[src/rtl/multicycle_pkg.sv]
// -----------------------------------------------------------------------------
// multicycle_pkg
//   Shared definitions for the multi-cycle CPU control sequencer:
//   - state_t  : sequencer state encoding (FETCH..TRAP)
//   - OP_*     : opcode field values the sequencer dispatches on
//   - ALU_*, SRCB_*, PCSRC_* : datapath mux / ALU operation encodings
//   - ctrl_t   : the control word produced by the state decoder
//   Optional feature macro: MULTICYCLE_ILLEGAL_TRAP_EN adds the trap bit to
//   the control word.
// -----------------------------------------------------------------------------
package multicycle_pkg;

  localparam int ST_BITS = 4;
  localparam int OP_BITS = 6;

  typedef enum logic [ST_BITS-1:0] {
    ST_FETCH     = 4'd0,
    ST_DECODE    = 4'd1,
    ST_MEM_ADDR  = 4'd2,
    ST_MEM_READ  = 4'd3,
    ST_MEM_WB    = 4'd4,
    ST_MEM_WRITE = 4'd5,
    ST_R_EXEC    = 4'd6,
    ST_R_WB      = 4'd7,
    ST_BRANCH    = 4'd8,
    ST_JUMP      = 4'd9,
    ST_ADDI_EXEC = 4'd10,
    ST_ADDI_WB   = 4'd11,
    ST_TRAP      = 4'd12
  } state_t;

  localparam logic [OP_BITS-1:0] OP_RTYPE = 6'h00;
  localparam logic [OP_BITS-1:0] OP_LW    = 6'h23;
  localparam logic [OP_BITS-1:0] OP_SW    = 6'h2B;
  localparam logic [OP_BITS-1:0] OP_BEQ   = 6'h04;
  localparam logic [OP_BITS-1:0] OP_J     = 6'h02;
  localparam logic [OP_BITS-1:0] OP_ADDI  = 6'h08;

  localparam logic [1:0] ALU_ADD   = 2'd0;
  localparam logic [1:0] ALU_SUB   = 2'd1;
  localparam logic [1:0] ALU_FUNCT = 2'd2;

  localparam logic [1:0] SRCB_REG     = 2'd0;
  localparam logic [1:0] SRCB_FOUR    = 2'd1;
  localparam logic [1:0] SRCB_IMM     = 2'd2;
  localparam logic [1:0] SRCB_IMM_SH2 = 2'd3;

  localparam logic [1:0] PCSRC_ALU    = 2'd0;
  localparam logic [1:0] PCSRC_ALUOUT = 2'd1;
  localparam logic [1:0] PCSRC_JUMP   = 2'd2;

  typedef struct packed {
    logic       pc_write;
    logic       pc_write_cond;
    logic       i_or_d;
    logic       mem_read;
    logic       mem_write;
    logic       ir_write;
    logic       mem_to_reg;
    logic       reg_dst;
    logic       reg_write;
    logic       alu_src_a;
    logic [1:0] alu_src_b;
    logic [1:0] alu_op;
    logic [1:0] pc_source;
`ifdef MULTICYCLE_ILLEGAL_TRAP_EN
    logic       trap;
`endif
  } ctrl_t;

endpackage

[src/rtl/multicycle_ctrl_decode.sv]
// -----------------------------------------------------------------------------
// multicycle_ctrl_decode
//   Purely combinational state -> control-word decoder (Moore outputs).
//   In FETCH it requests pc_write/ir_write unconditionally; the top qualifies
//   those two with mem_ready.
//   Ports:
//     i_state : current sequencer state
//     o_ctrl  : datapath control word
//   Optional feature macro: MULTICYCLE_ILLEGAL_TRAP_EN (decodes TRAP).
// -----------------------------------------------------------------------------
module multicycle_ctrl_decode
  import multicycle_pkg::*;
(
  input  state_t i_state,
  output ctrl_t  o_ctrl
);

  always_comb begin
    o_ctrl = '0;
    case (i_state)
      ST_FETCH: begin
        o_ctrl.mem_read  = 1'b1;
        o_ctrl.i_or_d    = 1'b0;
        o_ctrl.alu_src_a = 1'b0;
        o_ctrl.alu_src_b = SRCB_FOUR;
        o_ctrl.alu_op    = ALU_ADD;
        o_ctrl.pc_source = PCSRC_ALU;
        o_ctrl.ir_write  = 1'b1;
        o_ctrl.pc_write  = 1'b1;
      end
      ST_DECODE: begin
        // Branch target precompute: PC + (imm << 2)
        o_ctrl.alu_src_a = 1'b0;
        o_ctrl.alu_src_b = SRCB_IMM_SH2;
        o_ctrl.alu_op    = ALU_ADD;
      end
      ST_MEM_ADDR, ST_ADDI_EXEC: begin
        o_ctrl.alu_src_a = 1'b1;
        o_ctrl.alu_src_b = SRCB_IMM;
        o_ctrl.alu_op    = ALU_ADD;
      end
      ST_MEM_READ: begin
        o_ctrl.mem_read = 1'b1;
        o_ctrl.i_or_d   = 1'b1;
      end
      ST_MEM_WB: begin
        o_ctrl.reg_write  = 1'b1;
        o_ctrl.mem_to_reg = 1'b1;
        o_ctrl.reg_dst    = 1'b0;
      end
      ST_MEM_WRITE: begin
        o_ctrl.mem_write = 1'b1;
        o_ctrl.i_or_d    = 1'b1;
      end
      ST_R_EXEC: begin
        o_ctrl.alu_src_a = 1'b1;
        o_ctrl.alu_src_b = SRCB_REG;
        o_ctrl.alu_op    = ALU_FUNCT;
      end
      ST_R_WB: begin
        o_ctrl.reg_write  = 1'b1;
        o_ctrl.reg_dst    = 1'b1;
        o_ctrl.mem_to_reg = 1'b0;
      end
      ST_BRANCH: begin
        o_ctrl.alu_src_a     = 1'b1;
        o_ctrl.alu_src_b     = SRCB_REG;
        o_ctrl.alu_op        = ALU_SUB;
        o_ctrl.pc_write_cond = 1'b1;
        o_ctrl.pc_source     = PCSRC_ALUOUT;
      end
      ST_JUMP: begin
        o_ctrl.pc_write  = 1'b1;
        o_ctrl.pc_source = PCSRC_JUMP;
      end
      ST_ADDI_WB: begin
        o_ctrl.reg_write  = 1'b1;
        o_ctrl.reg_dst    = 1'b0;
        o_ctrl.mem_to_reg = 1'b0;
      end
`ifdef MULTICYCLE_ILLEGAL_TRAP_EN
      ST_TRAP: begin
        o_ctrl.trap = 1'b1;
      end
`endif
      default: o_ctrl = '0;
    endcase
  end

endmodule

[src/rtl/multicycle_ctrl_fsm.sv]
// -----------------------------------------------------------------------------
// multicycle_ctrl_fsm
//   Main control sequencer for the multi-cycle CPU. Walks each instruction
//   through fetch/decode/execute/memory/writeback and waits on mem_ready for
//   the shared instruction/data memory.
//   Ports:
//     clk, rst_n            : clock (rising edge), async active-low reset
//     opcode                : IR[31:26], sampled in DECODE and MEM_ADDR only
//     mem_ready             : memory access completes this cycle
//     pc_write, pc_write_cond, i_or_d, mem_read, mem_write, ir_write,
//     mem_to_reg, reg_dst, reg_write, alu_src_a, alu_src_b, alu_op,
//     pc_source             : datapath controls (all 0 while rst_n=0)
//     state                 : current state, for debug
//     trap                  : illegal-opcode indication
//   Optional feature macro: MULTICYCLE_ILLEGAL_TRAP_EN. When defined, an
//   unrecognised opcode parks the sequencer in TRAP until reset; otherwise it
//   is a NOP and trap is tied to 0.
// -----------------------------------------------------------------------------
module multicycle_ctrl_fsm
  import multicycle_pkg::*;
#(
  parameter int OP_W = 6,
  parameter int ST_W = 4
) (
  input  logic            clk,
  input  logic            rst_n,
  input  logic [OP_W-1:0] opcode,
  input  logic            mem_ready,
  output logic            pc_write,
  output logic            pc_write_cond,
  output logic            i_or_d,
  output logic            mem_read,
  output logic            mem_write,
  output logic            ir_write,
  output logic            mem_to_reg,
  output logic            reg_dst,
  output logic            reg_write,
  output logic            alu_src_a,
  output logic [1:0]      alu_src_b,
  output logic [1:0]      alu_op,
  output logic [1:0]      pc_source,
  output logic [ST_W-1:0] state,
  output logic            trap
);

  state_t r_state;
  state_t w_next;
  ctrl_t  w_ctrl;
  logic   w_in_fetch;
  logic   w_mem_ok;

  always_ff @(posedge clk or negedge rst_n) begin
    if (!rst_n) r_state <= ST_FETCH;
    else        r_state <= w_next;
  end

  always_comb begin
    w_next = ST_FETCH;
    case (r_state)
      ST_FETCH:     w_next = mem_ready ? ST_DECODE : ST_FETCH;
      ST_DECODE: begin
        case (opcode)
          OP_RTYPE:     w_next = ST_R_EXEC;
          OP_LW, OP_SW: w_next = ST_MEM_ADDR;
          OP_BEQ:       w_next = ST_BRANCH;
          OP_J:         w_next = ST_JUMP;
          OP_ADDI:      w_next = ST_ADDI_EXEC;
`ifdef MULTICYCLE_ILLEGAL_TRAP_EN
          default:      w_next = ST_TRAP;
`else
          default:      w_next = ST_FETCH;
`endif
        endcase
      end
      ST_MEM_ADDR:  w_next = (opcode == OP_LW) ? ST_MEM_READ : ST_MEM_WRITE;
      ST_MEM_READ:  w_next = mem_ready ? ST_MEM_WB : ST_MEM_READ;
      ST_MEM_WB:    w_next = ST_FETCH;
      ST_MEM_WRITE: w_next = mem_ready ? ST_FETCH : ST_MEM_WRITE;
      ST_R_EXEC:    w_next = ST_R_WB;
      ST_R_WB:      w_next = ST_FETCH;
      ST_BRANCH:    w_next = ST_FETCH;
      ST_JUMP:      w_next = ST_FETCH;
      ST_ADDI_EXEC: w_next = ST_ADDI_WB;
      ST_ADDI_WB:   w_next = ST_FETCH;
`ifdef MULTICYCLE_ILLEGAL_TRAP_EN
      ST_TRAP:      w_next = ST_TRAP;
`endif
      default:      w_next = ST_FETCH;
    endcase
  end

  multicycle_ctrl_decode u_decode (
    .i_state (r_state),
    .o_ctrl  (w_ctrl)
  );

  // Only the FETCH-cycle IR/PC loads wait on memory; the JUMP pc_write is
  // unconditional.
  assign w_in_fetch = (r_state == ST_FETCH);
  assign w_mem_ok   = ~w_in_fetch | mem_ready;

  // Outputs are gated by rst_n so they drop the instant reset is asserted,
  // without waiting for the state register to settle.
  assign pc_write      = rst_n & w_ctrl.pc_write & w_mem_ok;
  assign ir_write      = rst_n & w_ctrl.ir_write & w_mem_ok;
  assign pc_write_cond = rst_n & w_ctrl.pc_write_cond;
  assign i_or_d        = rst_n & w_ctrl.i_or_d;
  assign mem_read      = rst_n & w_ctrl.mem_read;
  assign mem_write     = rst_n & w_ctrl.mem_write;
  assign mem_to_reg    = rst_n & w_ctrl.mem_to_reg;
  assign reg_dst       = rst_n & w_ctrl.reg_dst;
  assign reg_write     = rst_n & w_ctrl.reg_write;
  assign alu_src_a     = rst_n & w_ctrl.alu_src_a;
  assign alu_src_b     = w_ctrl.alu_src_b & {2{rst_n}};
  assign alu_op        = w_ctrl.alu_op    & {2{rst_n}};
  assign pc_source     = w_ctrl.pc_source & {2{rst_n}};
  assign state         = ST_W'(r_state);

`ifdef MULTICYCLE_ILLEGAL_TRAP_EN
  assign trap = rst_n & w_ctrl.trap;
`else
  assign trap = 1'b0;
`endif

endmodule

[config.mk]
export PLATFORM = ihp-sg13g2
export DESIGN_NAME = multicycle_ctrl_fsm
export DESIGN_NICKNAME = d
export VERILOG_FILES = /design/src/rtl/multicycle_pkg.sv /design/src/rtl/multicycle_ctrl_decode.sv /design/src/rtl/multicycle_ctrl_fsm.sv
export SDC_FILE = /design/constraint.sdc
export NUM_CORES = 1
export LEC_CHECK = 0
export BUFFER_PORTS_ARGS = -buffer_cell sg13g2_buf_4
export CAP_MARGIN = 20
export CORE_AREA = 35 35 98 101
export CTS_BUF_LIST = sg13g2_buf_4 sg13g2_buf_8
export DETAILED_ROUTE_END_ITERATION = 12
export DIE_AREA = 0 0 133 136
export PLACE_DENSITY_LB_ADDON = 0.08
export SKIP_LAST_GASP = 1
export SYNTH_ARGS = -nofsm -noshare
export SYNTH_HDL_FRONTEND = slang
export SYNTH_SLANG_ARGS = --single-unit
[constraint.sdc]
create_clock -name clk -period 1 [get_ports clk]
set_input_delay 0.3 -clock clk [delete_from_list [all_inputs] [get_ports clk]]
set_output_delay 0.3 -clock clk [all_outputs]
set_load 0.1 [all_outputs]
==> results by group <==
Hold path
  – Hold path start: opcode[1]
  – Hold Crit Endpoint: state[3]$_DFF_PN0_
  – Worst hold path type: primary input to flop
  – Worst Hold Depth: 3

Timing
  – Fmax: ~840 MHz
  – Final Slew Violations: 0
  – Final Setup Violations: 16
  – Max-fanout violation count: 0
  – Final Skew: 0.000159 ns
  – Worst setup margin: -0.188 ns
  – RSZ-0062 raised after global routing: true
  – Final hold violation count: 0
  – Min Tclk post-route: 1.19 ns
  – Final period utilization: 119%
  – Worst slew margin: 93.5%
  – Fin Setup TNS: -2.46 ns
  – Slew @ Worst Pin: 0.162 ns

Pwr
  – Sw Share: 36.7%
  – Maximum vdd ir drop: ~6000 µV
  – Part of the power in registers: 27.5%
  – Comb power frac: 56.5%
  – P_int: 580 µW
  – Clock Power Share: between 15 and 20%
  – Leak Pwr: 132 nW
  – PwrDens: 428 mW/mm²
  – P_sw: 337 µW

Logic synthesis
  – Top cell type's share of synthesized area: 21.2%
  – Syn Inst Count: 79
  – Post-synth cell types: 28
  – Net Count, Synth: between 80 and 90
  – Synthesized area per cell: 11.7 µm²
  – Yosys top cell by area: dfrbpq_1
  – Cell Area, Synth: just over 900 µm²
  – Synth warn: 1
  – Sequential share of the synthesized area: 21.2%
  – Largest cells by area after synthesis: dfrbpq_1 (21%), nor2_1 (7.8%), nor2b_1 (7.8%)
  – Seq cells post-synth: 4

CTS
  – Post-CTS Hold Fix Bufs: 0
  – Worst-path clk slew: 0.03 ns
  – Max clock buf depth: 2
  – H-tree levels: 1
  – TritonCTS clock tree: done
  – CTS root buffer: buf_4
  – Inserted Clock Buffers: 3
  – Clk Latency, worst-skew pair: roughly 0.15 ns
  – Clk sink count: 4

Route
  – Drt total wl: 3740 µm
  – First drt pass iteration count: 4
  – Via/cell ratio: 5.24
  – Vias: 750
  – Drt drc: 0
  – Iteration-0 DRC Markers: 30
  – Average wire per standard cell: around 26 µm
  – Post-route ant nets: 0

Layout
  – Fraction of layout cells with a size suffix above 1: around 59%
  – Diodes inserted: 0
  – Max reg flops: 4
  – Final design area excluding fillers: between 0.002 and 0.0025 mm²
  – Area growth syn-to-layout: 132%
  – Final #Nets: 154

Job
  – Max Cap Viol: 0

Critical path
  – Worst setup EP type: output pin
  – Critical path startpoint category: primary input
  – R2r setup slk: 0.01 ns
  – WP data arrival: 0.89 ns
  – Worst R2R Path Depth: 5
  – Reg-to-Reg End: state[2]$_DFF_PN0_
  – CP max FO: 3
  – Crit Path Category: primary input to output pin
  – R2r startpoint: state[2]$_DFF_PN0_
  – CP required: about 0.7 ns

Global route
  – Global route total overflow: 0
  – Aggregate global-route resource usage: 2.61%
  – First-pass GRT wire length: 5180 µm
  – Vias in the first global route: 775
  – Initial antenna violation count: 0
  – Largest net degree at the start of global routing: 9

Die
  – Die height: 136 µm
  – Core Box Area: 0.00380 mm²
  – Die area: 0.0181 mm²
  – Rows: 16
  – I/O pin total: 30
  – Initial Util: roughly a quarter
  – Die width: 133 µm
  – Well Taps: 0

Run status
  – Status: finished with violations
  – Failing checks: negative setup slack

Place
  – Area post-placement: about 0.0016 mm²
  – Hpwl dp: around 3000 µm
  – Port Buffer Count: 28
  – Gpl congestion: 0.502
[worst max-delay path by stage]
stage	startpoint	to	slack, ns
5_1_grt	state[1]$_DFF_PN0_	pc_write	-0.24
3_3_place_gp	rst_n	pc_write	-0.24
4_1_cts	state[0]$_DFF_PN0_	pc_write_cond	-0.19
6_report	rst_n	pc_source[0]	-0.19
2_1_floorplan	state[0]$_DFF_PN0_	pc_write	-1.00
3_5_place_dp	rst_n	pc_write	-0.26
[cell usage in the layout, fill, tap and decap left out, types with 3 or more instances in the layout]
cell type  instances
buf_1             21
buf_4             16
buf_8             16
buf_2             10
nor2_2             7
buf_16             7
nand2b_1           5
o21ai_1            5
nor2b_2            5
a22oi_1            4
nand3_1            4
dfrbpq_2           4
and2_2             3
nor2b_1            3
nor2_1             3
nor3_2             3
[worst max-delay path: stages]
cell and delay, ns:
buf_8 0.05, inv_4 0.02, nor3_2 0.11, buf_1 0.10, and2_2 0.18, buf_16 0.12
[metal layers]
layer	global-route usage (%)	vias up	wire length, µm
Metal4	0	0	33
Metal2	6.90	340	2190
Metal1	-	400	-
Metal5	0	-	0
Metal3	3.91	10	1520
[metrics by stage]
step	hold WS (ns)	power (mW)	std cells	setup WS, ns	utilization (%)
floorplan	0.397	0.536	79	-1.00	-
global placement	0.451	0.652	130	-0.241	40.9
detailed placement	0.448	0.652	130	-0.257	40.9
CTS	0.370	0.875	139	-0.188	51.9
global route	0.371	0.958	143	-0.241	56.4
finish	0.367	0.917	143	-0.188	56.4
[cell usage after synthesis]
master	count
nor4_2	1
o21ai_1	5
nor2_1	10
nand3_1	4
dfrbpq_1	4
nand4_1	1
nand2b_2	1
nor2b_1	8
xor2_1	2
and2_1	5
or2_1	1
and4_1	1
tielo	1
and3_1	3
inv_1	2
buf_2	1
or4_1	1
nor4_1	1
a21o_1	1
nand2b_1	5
nand2_1	4
a22oi_1	4
a21oi_1	3
buf_8	1
buf_1	3
buf_4	1
nor3_1	4
nand3b_1	1
[logic make-up (layout without fill, tap and decap cells)]
logic type	after synthesis	in the layout	share of synthesized area (%)
AOI/OAI and AO/OA	13	13	13.9
DFF	4	4	21.2
xor gates and xnor gates	2	2	3.14
and+or+nand+nor	51	51	52.4
other	1	1	0.784
buffers and inverters	8	72	8.63
[power by group through the flow]
stage                     logic (mW)  clock network [mW]  registers [mW]
final                          0.518               0.147           0.252
after CTS                      0.473               0.151           0.251
after global routing           0.542               0.162           0.253
after floorplan                0.245                   0           0.291
after detailed placement       0.400                   0           0.252
after global placement         0.400                   0           0.253
[timing repair]
item	CTS	global route
pin swaps	8	12
gates resized for setup	42	19
setup endpoints to repair	19	21
setup buffers	6	6
[area by class of cell]
cell class,count,area (µm²)
multi-input cells,66,746
fillers,219,1660
tie cells,1,7.26
flip-flops and latches,4,203
repair buffers,67,1130
clock buffers,3,43.5
inverters,2,18.1
Power figures use the tool's default switching activity.
